This run uses the IHP SG13G2 PDK with a modified .lib file. The gates' delay, capacitance and power values were changed, so the results differ from those of the original IHP SG13G2. The other PDK files (.lef, .gds, wire RC) are unchanged.

### config.mk
export PLATFORM = ihp-sg13g2
export DESIGN_NAME = key_sel3
export DESIGN_NICKNAME = d
export VERILOG_FILES = /design/src/rtl/key_sel3_pkg.sv /design/src/rtl/key_filter.sv /design/src/rtl/key_sel3.sv
export SDC_FILE = /design/constraint.sdc
export NUM_CORES = 1
export LEC_CHECK = 0
export BUFFER_PORTS_ARGS = -buffer_cell sg13g2_buf_2
export CAP_MARGIN = 20
export CORE_UTILIZATION = 55
export CTS_BUF_LIST = sg13g2_buf_8
export DETAILED_ROUTE_END_ITERATION = 16
export GPL_TIMING_DRIVEN = 0
export HOLD_SLACK_MARGIN = 0.05
export LIB_FILES = /design/modified/sg13g2_stdcell_typ_1p20V_25C.lib
export PLACE_DENSITY = 0.82
export RECOVER_POWER = 50
export SLEW_MARGIN = 40
export SYNTH_ARGS = -nofsm -noshare
export SYNTH_HDL_FRONTEND = slang
export SYNTH_SLANG_ARGS = --single-unit
export TNS_END_PERCENT = 50
### constraint.sdc
create_clock -name sys_clk -period 1.8 [get_ports sys_clk]
set_clock_uncertainty 0.2 [all_clocks]
set_input_delay 0.36 -clock sys_clk [delete_from_list [all_inputs] [get_ports sys_clk]]
set_output_delay 0.36 -clock sys_clk [all_outputs]
set_load 0.005 [all_outputs]
### src/rtl/key_sel3_pkg.sv
// Shared widths and filter state encoding for the key_sel3 front end.
package key_sel3_pkg;

    localparam int SEL_W  = 3;
    localparam int CNT_W  = 20;
    localparam int AUTO_W = 25;

    typedef enum logic [1:0] {
        IDLE       = 2'd0,
        PRESS_FILT = 2'd1,
        DOWN       = 2'd2,
        REL_FILT   = 2'd3
    } filt_state_t;

endpackage

### src/rtl/key_filter.sv
// Debounce filter for one active-low button: 2-flop synchronizer, 4-state
// filter FSM with window counter, single press pulse per accepted press.
module key_filter
    import key_sel3_pkg::*;
#(
    parameter logic [CNT_W-1:0] CNT_MAX = 20'd999_999
) (
    input  logic sys_clk,
    input  logic sys_rst,
    input  logic key_n,
    output logic press
);

    logic            key_p0;
    logic            key_p1;
    filt_state_t     state;
    logic [CNT_W-1:0] cnt;

    // Stage p0/p1: synchronizer; filter FSM works on key_p1.
    always_ff @(posedge sys_clk) begin
        if (sys_rst) begin
            key_p0 <= 1'b1;
            key_p1 <= 1'b1;
            state  <= IDLE;
            cnt    <= '0;
        end else begin
            key_p0 <= key_n;
            key_p1 <= key_p0;
            case (state)
                IDLE: begin
                    if (!key_p1) begin
                        state <= PRESS_FILT;
                        cnt   <= '0;
                    end
                end
                PRESS_FILT: begin
                    if (key_p1) begin
                        state <= IDLE;
                        cnt   <= '0;
                    end else if (cnt == CNT_MAX) begin
                        state <= DOWN;
                        cnt   <= '0;
                    end else begin
                        cnt <= cnt + 1'b1;
                    end
                end
                DOWN: begin
                    if (key_p1) begin
                        state <= REL_FILT;
                        cnt   <= '0;
                    end
                end
                REL_FILT: begin
                    if (!key_p1) begin
                        state <= DOWN;
                        cnt   <= '0;
                    end else if (cnt == CNT_MAX) begin
                        state <= IDLE;
                        cnt   <= '0;
                    end else begin
                        cnt <= cnt + 1'b1;
                    end
                end
                default: begin
                    state <= IDLE;
                    cnt   <= '0;
                end
            endcase
        end
    end

    // Pulse is the last accepted filter cycle, decoded from registered state only.
    assign press = (state == PRESS_FILT) && !key_p1 && (cnt == CNT_MAX);

endmodule

### src/rtl/key_sel3.sv
// Debounced up/down buttons driving a 3-bit select index for the 3-to-8 decoder.
// Optional free-running auto-advance built when KEY_SEL3_AUTO_RUN_EN is defined.
module key_sel3
    import key_sel3_pkg::*;
#(
    parameter logic [CNT_W-1:0] CNT_MAX = 20'd999_999
`ifdef KEY_SEL3_AUTO_RUN_EN
    , parameter logic [AUTO_W-1:0] AUTO_MAX = 25'd24_999_999
`endif
) (
    input  logic sys_clk,
    input  logic sys_rst,
    input  logic key_up,
    input  logic key_dn,
    output logic in1,
    output logic in2,
    output logic in3,
    output logic sel_vld
);

    logic             up_pulse;
    logic             dn_pulse;
    logic [SEL_W-1:0] sel;

    key_filter #(.CNT_MAX(CNT_MAX)) u_up (
        .sys_clk (sys_clk),
        .sys_rst (sys_rst),
        .key_n   (key_up),
        .press   (up_pulse)
    );

    key_filter #(.CNT_MAX(CNT_MAX)) u_dn (
        .sys_clk (sys_clk),
        .sys_rst (sys_rst),
        .key_n   (key_dn),
        .press   (dn_pulse)
    );

`ifdef KEY_SEL3_AUTO_RUN_EN
    logic [AUTO_W-1:0] auto_cnt;
`endif

    // Index register: a lone key pulse steps the index; coincident pulses cancel.
    always_ff @(posedge sys_clk) begin
        if (sys_rst) begin
            sel     <= '0;
            sel_vld <= 1'b0;
`ifdef KEY_SEL3_AUTO_RUN_EN
            auto_cnt <= '0;
`endif
        end else begin
            sel_vld <= 1'b0;
            if (up_pulse ^ dn_pulse) begin
                sel     <= up_pulse ? sel + SEL_W'(1) : sel - SEL_W'(1);
                sel_vld <= 1'b1;
            end
`ifdef KEY_SEL3_AUTO_RUN_EN
            // Any key activity restarts the auto period and wins over a tick.
            if (up_pulse || dn_pulse) begin
                auto_cnt <= '0;
            end else if (auto_cnt == AUTO_MAX) begin
                auto_cnt <= '0;
                sel      <= sel + SEL_W'(1);
                sel_vld  <= 1'b1;
            end else begin
                auto_cnt <= auto_cnt + 1'b1;
            end
`endif
        end
    end

    assign {in1, in2, in3} = sel;

endmodule

### ihp-sg13g2_excerpts/config.mk
# Some lines of ihp-sg13g2/config.mk
# The design's config.mk overrides what is set with ?=.
export DONT_USE_CELLS += \
sg13g2_lgcp_1 \
sg13g2_sighold \
sg13g2_slgcp_1 \
sg13g2_dfrbp_2
export MIN_ROUTING_LAYER    ?= Metal2
export MAX_ROUTING_LAYER    ?= Metal5
### ihp-sg13g2_excerpts/tech.lef
# Some lines of ihp-sg13g2/lef/sg13g2_tech.lef
LAYER Metal1
  TYPE ROUTING ;
  DIRECTION HORIZONTAL ;
  PITCH 0.42 ;
  WIDTH 0.16 ;
END Metal1
LAYER Metal2
  TYPE ROUTING ;
  DIRECTION VERTICAL ;
  PITCH 0.48 ;
  WIDTH 0.20 ;
END Metal2
LAYER Metal3
  TYPE ROUTING ;
  DIRECTION HORIZONTAL ;
  PITCH 0.42 ;
  WIDTH 0.20 ;
END Metal3
LAYER Metal4
  TYPE ROUTING ;
  DIRECTION VERTICAL ;
  PITCH 0.48 ;
  WIDTH 0.20 ;
END Metal4
LAYER Metal5
  TYPE ROUTING ;
  DIRECTION HORIZONTAL ;
  PITCH 0.42 ;
  WIDTH 0.20 ;
END Metal5
# Some lines of ihp-sg13g2/lef/sg13g2_stdcell.lef
SITE CoreSite
  CLASS CORE ;
  SIZE 0.48 BY 3.78 ;
END CoreSite
### ihp-sg13g2_excerpts/setRC.tcl
# Some lines of ihp-sg13g2/setRC.tcl
# Resistance in kohm and capacitance in pF, per um of wire. Final timing uses extracted values instead.
set_layer_rc -layer Metal2 -resistance 2.53519E-03 -capacitance 1.69121E-04
set_layer_rc -layer Metal3 -resistance 1.54329E-03 -capacitance 1.82832E-04
set_layer_rc -layer Metal4 -resistance 6.31424E-04 -capacitance 1.66454E-04
set_layer_rc -layer Metal5 -resistance 6.84051E-04 -capacitance 8.57431E-05
set_wire_rc -signal -resistance 2.07259E-03 -capacitance 1.73072E-04
set_wire_rc -clock -resistance 2.48603E-03 -capacitance 1.44812E-04
### ihp-sg13g2_excerpts/modified/cells.lib
/* modified .lib: these are not the original PDK's values */
/* Excerpt of the modified library that the flow read. It holds, for a selection of cell families,
   the type with the most instances after synthesis of run 1. Some cells of the worst setup path
   after synthesis of run 1 are included. Delay tables are given for some arcs of that path, cut to
   the rows and columns near its slews and loads. Of an arc's conditions, only those that set its
   delay on the path are kept. The other tables are samples, cut to their first index points. Other
   cells, attributes and tables are omitted. */
/* /design/modified/sg13g2_stdcell_typ_1p20V_25C.lib (modified) */
library (sg13g2_stdcell_typ_1p20V_25C) {
  delay_model : table_lookup;
  capacitive_load_unit (1,pf);
  leakage_power_unit : "1pW";
  time_unit : "1ns";
  voltage_unit : "1V";
  nom_voltage : 1.2;
  power_lut_template (POWER_7x7ds1) {
    variable_1 : input_transition_time;
    variable_2 : total_output_net_capacitance;
  }
  lu_table_template (TIMING_DELAY_7x7ds1) {
    variable_1 : input_net_transition;
    variable_2 : total_output_net_capacitance;
  }
  power_lut_template (passive_POWER_7x1ds1) {
    variable_1 : input_transition_time;
  }
  cell (sg13g2_a21oi_1) {
    area : 9.072;
    cell_leakage_power : 236.967;
    pin (Y) {
      direction : "output";
      function : "!((A1*A2)+B1)";
    }
    pin (A1) {
      direction : "input";
      capacitance : 0.00256183;
      rise_capacitance : 0.00253803;
      fall_capacitance : 0.00258563;
    }
    pin (A2) {
      direction : "input";
      capacitance : 0.00259207;
      rise_capacitance : 0.00263145;
      fall_capacitance : 0.00255269;
    }
    pin (B1) {
      direction : "input";
      capacitance : 0.00244655;
      rise_capacitance : 0.00250648;
      fall_capacitance : 0.00238662;
    }
  }
  cell (sg13g2_a22oi_1) {
    area : 10.8486;
    pin (Y) {
      direction : "output";
      function : "!((A1*A2)+(B1*B2))";
      timing () {
        related_pin : "B1";
        timing_sense : negative_unate;
        timing_type : combinational;
        when : "(A1 * !A2)";
        cell_rise (TIMING_DELAY_7x7ds1) {
          index_1 ("0.0186, 0.0966");
          index_2 ("0.001, 0.0234, 0.039");
          values ( \
            "0.0376281, 0.124928, 0.184461", \
            "0.0578118, 0.14865, 0.208367" \
          );
        }
      }
    }
    pin (A1) {
      direction : "input";
      capacitance : 0.00263807;
      rise_capacitance : 0.00261848;
      fall_capacitance : 0.00265765;
    }
    pin (A2) {
      direction : "input";
      capacitance : 0.00263134;
      rise_capacitance : 0.002675;
      fall_capacitance : 0.00258768;
    }
    pin (B1) {
      direction : "input";
      capacitance : 0.00258219;
      rise_capacitance : 0.00269879;
      fall_capacitance : 0.0024656;
    }
    pin (B2) {
      direction : "input";
      capacitance : 0.00256308;
      rise_capacitance : 0.00261697;
      fall_capacitance : 0.0025092;
    }
  }
  cell (sg13g2_and2_1) {
    area : 9.072;
    cell_leakage_power : 345.401;
    pin (X) {
      direction : "output";
      function : "(A*B)";
      timing () {
        related_pin : "A";
        timing_sense : positive_unate;
        timing_type : combinational;
        cell_rise (TIMING_DELAY_7x7ds1) {
          index_1 ("0.0186, 0.0966, 0.174");
          index_2 ("0.001, 0.0234");
          values ( \
            "0.0351377, 0.0715935", \
            "0.0521982, 0.0891699", \
            "0.0633938, 0.100803" \
          );
        }
      }
    }
    pin (A) {
      direction : "input";
      capacitance : 0.0022883;
      rise_capacitance : 0.00228993;
      fall_capacitance : 0.00228667;
    }
    pin (B) {
      direction : "input";
      capacitance : 0.00228251;
      rise_capacitance : 0.00233055;
      fall_capacitance : 0.00223447;
    }
  }
  cell (sg13g2_buf_1) {
    area : 7.2576;
    cell_leakage_power : 144.515;
    pin (X) {
      direction : "output";
      function : "A";
    }
    pin (A) {
      direction : "input";
      capacitance : 0.00196915;
      rise_capacitance : 0.00199468;
      fall_capacitance : 0.00194362;
    }
  }
  cell (sg13g2_buf_4) {
    area : 14.5152;
    pin (X) {
      direction : "output";
      function : "A";
      timing () {
        related_pin : "A";
        timing_sense : positive_unate;
        timing_type : combinational;
        cell_fall (TIMING_DELAY_7x7ds1) {
          index_1 ("0.0186, 0.0966");
          index_2 ("0.001, 0.0936");
          values ( \
            "0.0455846, 0.0924516", \
            "0.0728869, 0.12049" \
          );
        }
      }
    }
    pin (A) {
      direction : "input";
      capacitance : 0.00322087;
      rise_capacitance : 0.0033575;
      fall_capacitance : 0.00308425;
    }
  }
  cell (sg13g2_dfrbpq_1) {
    area : 48.9888;
    cell_leakage_power : 668.776;
    pin (Q) {
      direction : "output";
      function : "IQ";
      timing () {
        related_pin : "CLK";
        timing_sense : non_unate;
        timing_type : rising_edge;
        cell_rise (TIMING_DELAY_7x7ds1) {
          index_1 ("0.0186, 0.0966");
          index_2 ("0.0234, 0.039");
          values ( \
            "0.208263, 0.24898", \
            "0.24412, 0.284946" \
          );
        }
      }
    }
    pin (CLK) {
      direction : "input";
      capacitance : 0.0025758;
      rise_capacitance : 0.0027615;
      fall_capacitance : 0.00235916;
      internal_power () {
        rise_power (passive_POWER_7x1ds1) {
          index_1 ("0.0186, 0.0966, 0.174");
          values ( \
            "0.00994212, 0.00959445, 0.00961821" \
          );
        }
      }
    }
    pin (D) {
      direction : "input";
      capacitance : 0.00132025;
      rise_capacitance : 0.00131086;
      fall_capacitance : 0.00132964;
    }
    pin (RESET_B) {
      direction : "input";
      capacitance : 0.00473059;
      rise_capacitance : 0.00473983;
      fall_capacitance : 0.00472289;
    }
    ff (IQ,IQN) {
      clear : "RESET_B'";
      clocked_on : "CLK";
      next_state : "D";
    }
  }
  cell (sg13g2_inv_1) {
    area : 5.4432;
    cell_leakage_power : 97.655;
    pin (Y) {
      direction : "output";
      function : "!(A)";
      timing () {
        related_pin : "A";
        timing_sense : negative_unate;
        timing_type : combinational;
        cell_rise (TIMING_DELAY_7x7ds1) {
          index_1 ("0.0186, 0.0966");
          index_2 ("0.001, 0.0234");
          values ( \
            "0.0146009, 0.0602768", \
            "0.0282817, 0.0904391" \
          );
        }
      }
    }
    pin (A) {
      direction : "input";
      capacitance : 0.0025807;
      rise_capacitance : 0.00262728;
      fall_capacitance : 0.00253414;
    }
  }
  cell (sg13g2_mux2_1) {
    area : 18.144;
    cell_leakage_power : 556.726;
    pin (X) {
      direction : "output";
      function : "(!S*A0)+(S*A1)";
      timing () {
        related_pin : "S";
        timing_sense : negative_unate;
        timing_type : combinational;
        when : "(A0 * !A1)";
        cell_fall (TIMING_DELAY_7x7ds1) {
          index_1 ("0.0186, 0.0966");
          index_2 ("0.001, 0.0234, 0.039");
          values ( \
            "0.0900946, 0.133045, 0.156527", \
            "0.111795, 0.154698, 0.17826" \
          );
        }
      }
    }
    pin (A0) {
      direction : "input";
      capacitance : 0.00300299;
      rise_capacitance : 0.00304885;
      fall_capacitance : 0.00295713;
    }
    pin (A1) {
      direction : "input";
      capacitance : 0.00311538;
      rise_capacitance : 0.00316105;
      fall_capacitance : 0.00306971;
    }
    pin (S) {
      direction : "input";
      capacitance : 0.00545433;
      rise_capacitance : 0.00550432;
      fall_capacitance : 0.00540435;
    }
  }
  cell (sg13g2_nand4_1) {
    area : 10.8864;
    cell_leakage_power : 176.734;
    pin (Y) {
      direction : "output";
      function : "!(A*B*C*D)";
      timing () {
        related_pin : "A";
        timing_sense : negative_unate;
        timing_type : combinational;
        cell_fall (TIMING_DELAY_7x7ds1) {
          index_1 ("0.0966, 0.174, 0.3294");
          index_2 ("0.001, 0.0234");
          values ( \
            "0.051636, 0.167091", \
            "0.0630559, 0.187702", \
            "0.0794003, 0.224951" \
          );
        }
      }
      internal_power () {
        related_pin : "D";
        rise_power (POWER_7x7ds1) {
          index_1 ("0.0186, 0.0966, 0.174");
          index_2 ("0.001, 0.0234");
          values ( \
            "0.0028481, 0.00280235", \
            "0.00260136, 0.00270083", \
            "0.00262898, 0.00263291" \
          );
        }
      }
    }
    pin (A) {
      direction : "input";
      capacitance : 0.00344524;
      rise_capacitance : 0.00348296;
      fall_capacitance : 0.0034075;
    }
    pin (B) {
      direction : "input";
      capacitance : 0.00361241;
      rise_capacitance : 0.00372838;
      fall_capacitance : 0.00349643;
    }
    pin (C) {
      direction : "input";
      capacitance : 0.00363488;
      rise_capacitance : 0.0037661;
      fall_capacitance : 0.00350366;
    }
    pin (D) {
      direction : "input";
      capacitance : 0.00359921;
      rise_capacitance : 0.00374552;
      fall_capacitance : 0.0034529;
    }
  }
  cell (sg13g2_nor2_1) {
    area : 7.2576;
    cell_leakage_power : 125.214;
    pin (Y) {
      direction : "output";
      function : "!(A+B)";
      timing () {
        related_pin : "A";
        timing_sense : negative_unate;
        timing_type : combinational;
        cell_rise (TIMING_DELAY_7x7ds1) {
          index_1 ("0.0186, 0.0966");
          index_2 ("0.001, 0.0234");
          values ( \
            "0.0239103, 0.0985627", \
            "0.037398, 0.116303" \
          );
        }
      }
      internal_power () {
        related_pin : "B";
        rise_power (POWER_7x7ds1) {
          index_1 ("0.0186, 0.0966, 0.174");
          index_2 ("0.001, 0.0234");
          values ( \
            "0.00270526, 0.00321125", \
            "0.00260423, 0.00290449", \
            "0.00279085, 0.0028777" \
          );
        }
      }
    }
    pin (A) {
      direction : "input";
      capacitance : 0.00340556;
      rise_capacitance : 0.00337364;
      fall_capacitance : 0.00343748;
    }
    pin (B) {
      direction : "input";
      capacitance : 0.00326935;
      rise_capacitance : 0.0033519;
      fall_capacitance : 0.00318678;
    }
  }
  cell (sg13g2_o21ai_1) {
    area : 9.072;
    cell_leakage_power : 274.809;
    pin (Y) {
      direction : "output";
      function : "!((A1+A2)*B1)";
      timing () {
        related_pin : "A1";
        timing_sense : negative_unate;
        timing_type : combinational;
        cell_rise (TIMING_DELAY_7x7ds1) {
          index_1 ("0.0186, 0.0966");
          index_2 ("0.001, 0.0234, 0.039");
          values ( \
            "0.051468, 0.172193, 0.254858", \
            "0.0734182, 0.197145, 0.280027" \
          );
        }
      }
    }
    pin (A1) {
      direction : "input";
      capacitance : 0.00370871;
      rise_capacitance : 0.0038106;
      fall_capacitance : 0.00360681;
    }
    pin (A2) {
      direction : "input";
      capacitance : 0.00367466;
      rise_capacitance : 0.00388029;
      fall_capacitance : 0.00346903;
    }
    pin (B1) {
      direction : "input";
      capacitance : 0.00353059;
      rise_capacitance : 0.00362958;
      fall_capacitance : 0.0034316;
    }
  }
  cell (sg13g2_or2_1) {
    area : 9.072;
    cell_leakage_power : 236.684;
    pin (X) {
      direction : "output";
      function : "(A+B)";
    }
    pin (A) {
      direction : "input";
      capacitance : 0.00251812;
      rise_capacitance : 0.00250849;
      fall_capacitance : 0.00252775;
    }
    pin (B) {
      direction : "input";
      capacitance : 0.00234306;
      rise_capacitance : 0.00239594;
      fall_capacitance : 0.00229018;
    }
  }
  cell (sg13g2_or2_2) {
    area : 10.8864;
    pin (X) {
      direction : "output";
      function : "(A+B)";
      timing () {
        related_pin : "A";
        timing_sense : positive_unate;
        timing_type : combinational;
        cell_fall (TIMING_DELAY_7x7ds1) {
          index_1 ("0.0186, 0.0966, 0.174, 0.3294");
          index_2 ("0.001, 0.0468");
          values ( \
            "0.0711357, 0.117421", \
            "0.0892227, 0.135816", \
            "0.103197, 0.150427", \
            "0.125207, 0.174579" \
          );
        }
      }
    }
    pin (A) {
      direction : "input";
      capacitance : 0.00250521;
      rise_capacitance : 0.00249326;
      fall_capacitance : 0.00251718;
    }
    pin (B) {
      direction : "input";
      capacitance : 0.0023293;
      rise_capacitance : 0.00238275;
      fall_capacitance : 0.00227584;
    }
  }
  cell (sg13g2_or4_1) {
    area : 14.5152;
    pin (X) {
      direction : "output";
      function : "(A+B+C+D)";
      timing () {
        related_pin : "C";
        timing_sense : positive_unate;
        timing_type : combinational;
        cell_fall (TIMING_DELAY_7x7ds1) {
          index_1 ("0.0186, 0.0966");
          index_2 ("0.001, 0.0234");
          values ( \
            "0.0980804, 0.149197", \
            "0.1132, 0.164694" \
          );
        }
      }
    }
    pin (A) {
      direction : "input";
      capacitance : 0.00263961;
      rise_capacitance : 0.00265304;
      fall_capacitance : 0.00262617;
    }
    pin (B) {
      direction : "input";
      capacitance : 0.00254709;
      rise_capacitance : 0.0025829;
      fall_capacitance : 0.0025113;
    }
    pin (C) {
      direction : "input";
      capacitance : 0.00251368;
      rise_capacitance : 0.00256568;
      fall_capacitance : 0.00246169;
    }
    pin (D) {
      direction : "input";
      capacitance : 0.00242994;
      rise_capacitance : 0.0025363;
      fall_capacitance : 0.00232357;
    }
  }
  cell (sg13g2_tiehi) {
    area : 7.2576;
    cell_leakage_power : 103.358;
    pin (L_HI) {
      direction : "output";
      function : "1";
    }
  }
  cell (sg13g2_xnor2_1) {
    area : 14.5152;
    cell_leakage_power : 469.388;
    pin (Y) {
      direction : "output";
      function : "!(A^B)";
      timing () {
        related_pin : "A";
        timing_sense : non_unate;
        timing_type : combinational;
        cell_rise (TIMING_DELAY_7x7ds1) {
          index_1 ("0.0186, 0.0966");
          index_2 ("0.001, 0.0234, 0.039");
          values ( \
            "0.0380773, 0.13049, 0.193443", \
            "0.0573565, 0.153008, 0.216215" \
          );
        }
      }
    }
    pin (A) {
      direction : "input";
      capacitance : 0.0062964;
      rise_capacitance : 0.00633358;
      fall_capacitance : 0.00625923;
    }
    pin (B) {
      direction : "input";
      capacitance : 0.00569891;
      rise_capacitance : 0.00572276;
      fall_capacitance : 0.00567505;
    }
  }
}
Results with the modified .lib:
== The excerpt's cells in the synthesized netlist of run 1 ==
{| class="wikitable"
|+ Instances and area
! library cell !! number !! total area (µm²)
|-
| dfrbpq_1 || 52 || 2547.4
|-
| nor2_1 || 50 || 362.9
|-
| nand4_1 || 20 || 217.7
|-
| xnor2_1 || 15 || 217.7
|-
| a21oi_1 || 15 || 136.1
|-
| buf_1 || 12 || 87.1
|-
| inv_1 || 12 || 65.3
|-
| o21ai_1 || 10 || 90.7
|-
| or2_1 || 10 || 90.7
|-
| a22oi_1 || 8 || 86.8
|-
| or4_1 || 6 || 87.1
|-
| and2_1 || 6 || 54.4
|-
| mux2_1 || 4 || 72.6
|-
| buf_4 || 3 || 43.5
|-
| or2_2 || 1 || 10.9
|-
| tiehi || 1 || 7.3
|-
| types not in the excerpt (15) || 127 || 1324.5
|-
| all cells || 352 || 5502.8
|}

== Cell delays on the worst setup path before layout of run 1 ==
No wires, ideal clock.

* Path type: reg2reg
* Launch clock arrival: 0.0000 ns

{| class="wikitable"
|+ Arcs
! library cell !! timing arc !! edge in and out !! input slew (ns) !! load capacitance (pF) !! cell delay (ns) !! output arrival (ns)
|-
| dfrbpq_1 || CLK to Q || rise to rise || 0.0000 || 0.0234 || 0.1997 || 0.1997
|-
| nand4_1 || A to Y || rise to fall || 0.0970 || 0.0219 || 0.1596 || 0.3593
|-
| or2_2 || A to X || fall to fall || 0.1674 || 0.0122 || 0.1136 || 0.4729
|-
| or4_1 || C to X || fall to fall || 0.0288 || 0.0031 || 0.1048 || 0.5777
|-
| buf_4 || A to X || fall to fall || 0.0251 || 0.0201 || 0.0575 || 0.6352
|-
| a22oi_1 || B1 to Y || fall to rise || 0.0222 || 0.0055 || 0.0562 || 0.6914
|-
| mux2_1 || S to X || rise to fall || 0.0570 || 0.0013 || 0.1014 || 0.7928
|}

* Arrival time: 0.7928 ns
* Data required time: 1.4894 ns
* Setup slack: 0.6966 ns

Results with the modified .lib:
==> out/metrics.yaml, run 1 <==
die:
  core_um2: 9765
  initial_core_util_pct: 56.35
  rows: 26
  taps: 0
  dieArea_um2: 18230
  die_w_um: 135.0
  ios: 8
  die_h_um: 135.0
yosys:
  ys_seq_elements: 52
  yosys.area_share.simple_pct: 33.20
  yosys_warnings: 1
  synthDistinctLibCells: 31
  synth_xor_area_share_pct: 7.122
  yosysTopAreaCell: "dfrbpq_1"
  synth_comb_area_leader: "simple AND/OR/NAND/NOR gates"
  synthCells: 352
  syn_avg_cell_area_um2: 15.63
  yosysSeqAreaShare_pct: 46.29
  synth_compound_area_share_pct: 7.875
  syn_area_um2: 5503
  synthMuxAreaShare_pct: 1.319
  yosys.area.top_type_share_pct: 46.29
  synth.top_cells.by_area: "dfrbpq_1, nor2_1, nand4_1, xnor2_1, xor2_1"
  ys.flop_type: "dfrbpq_1"
drt:
  drt_iter0_drc: 280
  drc: 0
  wl_um: 9442
  firstDrtPassIters: 4
  route.vias.total: 2699
  wl_per_cell_um: 21.56
  routed_via_density: 6.162
  drtAntennaViolNets: 0
finish:
  nets: 440
  area_delta_synth_final_pct: 13.78
  drive_gt1_share_pct: 3.881
  antenna_cells: 0
clock_network:
  tritoncts: "done"
  insertion_delay_ps: 120
  clock_sinks: 52
  root_buffer: "buf_8"
  numCtsBuffers: 9
  cts_buffer_depth: 2
  path_clk_slew_ps: 20
  post-cts-setup-buffers: 0
  htree_levels: 3
power_and_ir_drop:
  switching_power_mw: 0.3125
  p_leak_nw: 424.9
  internal_power_mw: 1.695
  combPwrFrac_pct: 3.2
  clockPowerShare_pct: 26.5
  p_sw_share_pct: 15.57
  powerDensity_nw_per_um2: 320.7
  peakVddDrop_v: 0.002868
  seqPwrFrac_pct: 70.3
sta:
  final_hold_viol_count: 0
  hold_slack_ps: 79.94
  drv_fanout: 0
  finalSetupViolCount: 0
  rsz0062_at_grt: "no"
  tightest_slew_ps: 302.3
  final_max_slew_viol_count: 0
  fin_crit_ps: 1324
  min_period_over_period_pct: 73.53
  timing.slew.headroom_pct: 87.94
  finalSetupTns_ps: 0
  max_freq_ghz: 0.7555
global_route:
  grt_usage_pct: 7.616
  grt_pass1_vias: 2568
  grt_max_degree: 9
  grt_pass1_wl_um: 15720
  grt_overflow: 0
  antenna_found_initial: 0
critical_path:
  cp_max_fo: 8
  r2r-end: "u_dn.cnt[19]"
  cp-start-kind: "flop"
  cp_data_required_time_ps: 1600
  r2r-start: "u_dn.key_p1"
  rr_worst_depth: 8
  path_class: "flop to flop"
  worstPathArrival_ps: 1130
  critPathCaptureType: "flop"
  r2r_slack_ps: 480
status:
  outcome: "complete, no violations"
placement:
  portBuffers: 7
  hpwl_um: 7204
  place.gp.congestion: 0.4393
flow_run:
  cap_viol_max_count: 0
worst_hold_path:
  hp-class: "flop to flop"
  hp-start: "u_dn.cnt[18]"
  worst_hold_path.endpoint: "u_dn.cnt[18]"
  worstHoldPathCells: 2
[through the flow]
step                      worst slack (ps)  std cells  utilization (%)  power (mW)  area (um2)
final                                476.4        438            64.12       2.008        6261
after global routing                 363.7        438            64.12       2.087        6261
after CTS                            498.4        438            64.49       2.028        6298
after detailed placement             378.9        423            61.76       1.483        6031
after global placement               527.0        410            60.80       1.478        5937
after floorplan                      696.6        403                -       1.464        5873
[what timing repair did]
action                                 4_1_cts  5_1_grt
endpoints found under the hold margin        2        0
hold buffers                                 2        0
gates resized for setup                      0        0
[per-layer routing]
| layer | wire length (um) | up-vias | global-route usage (%) |
|---|---|---|---|
| Metal5 | 0 | - | 0 |
| Metal4 | 414 | 0 | 0 |
| Metal3 | 3696 | 91 | 10.67 |
| Metal2 | 5331 | 1207 | 21.04 |
| Metal1 | - | 1401 | - |
[power groups by stage]
| stage | sequential (mW) | combinational, mW | clock [mW] |
|---|---|---|---|
| after floorplan | 1.42 | 0.0438 | 0 |
| after global placement | 1.42 | 0.0574 | 0 |
| after detailed placement | 1.42 | 0.0624 | 0 |
| after CTS | 1.41 | 0.0645 | 0.553 |
| after global routing | 1.41 | 0.0739 | 0.603 |
| final | 1.41 | 0.0645 | 0.532 |
[cells in the mapped netlist, types with 3 or more instances]
| library cell | instances |
|---|---|
| buf_2 | 3 |
| nand3_1 | 19 |
| nand2_1 | 20 |
| or2_1 | 10 |
| a21o_1 | 6 |
| mux2_1 | 4 |
| nor3_1 | 19 |
| buf_1 | 12 |
| xor2_1 | 12 |
| nand2b_1 | 3 |
| o21ai_1 | 10 |
| or4_1 | 6 |
| and4_1 | 4 |
| a21oi_1 | 15 |
| dfrbpq_1 | 52 |
| nor4_1 | 11 |
| inv_1 | 12 |
| nand3b_1 | 10 |
| a221oi_1 | 3 |
| nand4_1 | 20 |
| and2_1 | 6 |
| nor2b_1 | 12 |
| nor2_1 | 50 |
| a22oi_1 | 8 |
| buf_4 | 3 |
| xnor2_1 | 15 |
[final cells by class]
class	count	area [um2]
Timing Repair Buffer	22	181.4
Buffer	18	136.1
Tie cell	52	377.4
Sequential cell	52	2547
Multi-Input combinational cell	269	2720
Clock inverter	4	21.77
Clock buffer	9	212.3
Fill cell	493	3504
Inverter	12	65.32
[cells in the final DEF, fill, tap and decap left out, drive strengths merged, types with 10 or more instances in the layout]
cell type / n
o21ai: 10
buf: 47
nor3: 19
xor2: 12
nor2b: 12
nand4: 20
nor4: 11
xnor2: 15
a21oi: 15
or2: 11
nor2: 50
nand2: 20
tiehi: 52
inv: 16
nand3b: 10
nand3: 19
dfrbpq: 52
[registers in the layout, indices dropped and copies added (netlist names)]
name / flops
sel: 3
sel_vld: 1
u_dn.cnt: 20
u_dn.key_p0: 1
u_dn.key_p1: 1
u_dn.state: 2
u_up.cnt: 20
u_up.key_p0: 1
u_up.key_p1: 1
u_up.state: 2
[critical path, stage by stage, from the launching register on]
cell and delay (ps):
dfrbpq_1 210, xor2_1 120, buf_1 150, nand2b_1 110
a21o_1 80, buf_1 110, or2_1 70, buf_1 100
nor2_1 50
[cell families after synthesis]
| logic type | count (synthesis) |
|---|---|
| other cells | 1 |
| compound gates | 42 |
| buf+inv | 30 |
| mux | 4 |
| flops | 52 |
| simple gates | 196 |
| xor+xnor | 27 |
[worst max path at each step]
stage	startpoint	endpoint	slack [ps]	cells after the start
floorplan	u_dn.cnt[0]	sel[2]	700	6
global placement	sys_rst	u_up.key_p0	530	5
detailed placement	sys_rst	u_up.key_p0	380	8
CTS	u_up.state[1]	u_up.cnt[13]	500	7
global route	u_dn.key_p1	u_dn.cnt[18]	360	8
finish	u_dn.key_p1	u_dn.cnt[19]	480	8
Note: power is estimated with default switching activity, not from simulation.
==> inputs of run 2 (changes only) <==
- PLACE_DENSITY: 0.82 -> 0.85
- clock period: 1.8 -> 1.15 ns (I/O delays scaled with it)
Results with the modified .lib:
==> out/metrics.yaml, run 2 (synthesis results as in run 1) <==
status:
  outcome: "complete, no violations"  # unchanged
sta:
  finalSetupViolCount: 0  # unchanged
  final_hold_viol_count: 0  # unchanged
  timing.slew.headroom_pct: 92.24  # was 87.94%
  min_period_over_period_pct: 97.52  # was 73.53%
  tightest_slew_ps: 194.5  # was 302.3 ps
  final_max_slew_viol_count: 0  # unchanged
  drv_fanout: 0  # unchanged
  fin_crit_ps: 1121  # was 1324 ps
  max_freq_ghz: 0.8917  # was 0.7555 GHz
global_route:
  grt_usage_pct: 7.830  # was 7.616%
  grt_pass1_wl_um: 16250  # was 15720 um
  grt_pass1_vias: 2661  # was 2568
  grt_max_degree: 9  # unchanged
  grt_overflow: 0  # unchanged
  antenna_found_initial: 0  # unchanged
die:
  initial_core_util_pct: 56.35  # unchanged
  taps: 0  # unchanged
  core_um2: 9765  # unchanged
  rows: 26  # unchanged
  die_h_um: 135.0  # unchanged
  ios: 8  # unchanged
  die_w_um: 135.0  # unchanged
  dieArea_um2: 18230  # unchanged
finish:
  layout_common_cells: "tiehi, nor2_1, dfrbpq_1"  # was dfrbpq_1, tiehi, nor2_1
  antenna_cells: 0  # unchanged
  reg.largest.list: "u_dn.cnt (20), u_up.cnt (20), sel (3)"  # unchanged
  final_common_cell: "tiehi"
  final_cells: 461  # was 438
  nets: 463  # was 440
  drive_gt1_share_pct: 11.06  # was 3.881%
  fill_cells: 473  # was 493
  area_delta_synth_final_pct: 20.05  # was 13.78%
  design_area_um2: 6606  # was 6261 um2
clock_network:
  clock_sinks: 52  # unchanged
  tritoncts: "done"  # unchanged
  numCtsBuffers: 9  # unchanged
  root_buffer: "buf_8"  # unchanged
  htree_levels: 3  # unchanged
  cts_buffer_depth: 2  # unchanged
  insertion_delay_ps: 120  # about the same
  path_clk_slew_ps: 20  # about the same
power_and_ir_drop:
  seqPwrFrac_pct: 69.6  # was 70.3%
  p_leak_nw: 394.4  # was 424.9 nW
  p_sw_share_pct: 16.06  # was 15.57%
  combPwrFrac_pct: 3.7  # was 3.2%
  internal_power_mw: 2.666  # was 1.695 mW
  clockPowerShare_pct: 26.7  # was 26.5%
  peakVddDrop_v: 0.003780  # was 0.002868 V
  switching_power_mw: 0.5100  # was 0.3125 mW
  powerDensity_nw_per_um2: 480.8  # was 320.7 nW/um2
critical_path:
  worstPathArrival_ps: 930  # was 1130 ps
  critPathCaptureType: "flop"  # unchanged
  cp_slowest_stage_delay_ps: 210  # about the same
  crit_top_cell: "buf_4"  # was buf_1
  path_class: "flop to flop"  # unchanged
  cp_data_required_time_ps: 960  # was 1600 ps
  r2r_slack_ps: 30  # was 480 ps
  worstPathCellList: "xor2_1 > buf_4 > nand2b_2 > a21o_1 > buf_4 > or2_1 > buf_4 > nor2_1"  # was xor2_1 > buf_1 > nand2b_1 > a21o_1 > buf_1 > or2_1 > buf_1 > nor2_1
  cp-start-kind: "flop"  # unchanged
  cp_max_fo: 8  # unchanged
  cp_slowest_cell: "dfrbpq_1"  # unchanged
  r2r-end: "u_dn.cnt[17]"  # was u_dn.cnt[19]
  rr_worst_depth: 8  # unchanged
  r2r-start: "u_dn.key_p1"  # unchanged
placement:
  placedInstanceArea_um2: 6031  # unchanged
  place.gp.congestion: 0.4398  # was 0.4393
  hpwl_um: 7423  # was 7204 um
  portBuffers: 7  # unchanged
  dp.cells: 423  # unchanged
worst_hold_path:
  worstHoldPathCells: 2  # unchanged
  worst_hold_path.endpoint: "u_up.cnt[3]"  # was u_dn.cnt[18]
  hp-start: "u_up.cnt[3]"  # was u_dn.cnt[18]
  hp-class: "flop to flop"  # unchanged
drt:
  wl_per_cell_um: 22.31  # was 21.56 um
  drc: 0  # unchanged
  firstDrtPassIters: 4  # unchanged
  drtAntennaViolNets: 0  # unchanged
  drt_iter0_drc: 270  # was 280
  route.vias.total: 2870  # was 2699
  wl_um: 10290  # was 9442 um
  routed_via_density: 6.226  # was 6.162
flow_run:
  cap_viol_max_count: 0  # unchanged
==> run 2: critical path: cells and delay by family (launching register included) <==
family	cells	cell delay [ps]
buf+inv	3	230
flops	1	210
simple gates	3	150
xor+xnor	1	130
compound gates	1	80
==> run 2: stage by stage <==
stage	util, %	setup slack, ps	setup TNS, ps	total power [mW]	hold slack (ps)
after floorplan	-	46.59	0	2.291	24.87
after global placement	60.80	-63.75	-359.0	2.311	28.87
after detailed placement	61.76	-146.9	-3414	2.319	28.31
after CTS	65.72	6.698	0	3.186	83.05
after global routing	67.65	-20.94	-113.4	3.296	93.79
final	67.65	28.57	0	3.176	78.11
==> run 2: worst max-delay path by stage <==
stage,start,end,slack (ps),cells past startpoint
2_1_floorplan,u_dn.cnt[0],sel[2],50,6
3_3_place_gp,u_dn.cnt[1],sel[2],-60,6
3_5_place_dp,sys_rst,u_up.key_p1,-150,8
4_1_cts,u_up.state[1],u_up.cnt[13],7,7
5_1_grt,u_dn.key_p1,u_dn.cnt[17],-20,8
6_report,u_dn.key_p1,u_dn.cnt[17],30,8
==> run 2: layer usage <==
layer	vias up	wire length, um	global-route usage, %
Metal4	2	825	0.4411
Metal2	1280	5792	22.55
Metal3	142	3664	9.937
Metal1	1446	-	-
Metal5	-	5	0
==> run 2: power groups by stage <==
stage	clock (mW)	sequential [mW]	combinational (mW)
after floorplan	0	2.22	0.0686
after global placement	0	2.22	0.0883
after CTS	0.871	2.21	0.107
after global routing	0.956	2.21	0.132
after detailed placement	0	2.22	0.0962
final	0.848	2.21	0.119
==> run 2: area by class of cell <==
class | instances | area, um2 | area share, %
buffer | 18 | 166.9 | 2.527
sequential | 52 | 2562 | 38.78
multi-input combinational | 269 | 2774 | 41.99
timing repair buffer | 45 | 426.4 | 6.454
tie | 52 | 377.4 | 5.713
clock buffer | 9 | 212.3 | 3.213
clock inverter | 4 | 21.77 | 0.3296
inverter | 12 | 65.32 | 0.9887
==> run 2: repair_timing <==
item | CTS | global route
endpoints found under the hold margin | 4 | 0
hold buffers | 4 | 0
gates resized for setup | 11 | 23
endpoints found under the setup margin | 34 | 38
setup buffers | 7 | 14
pin swaps | 3 | 7
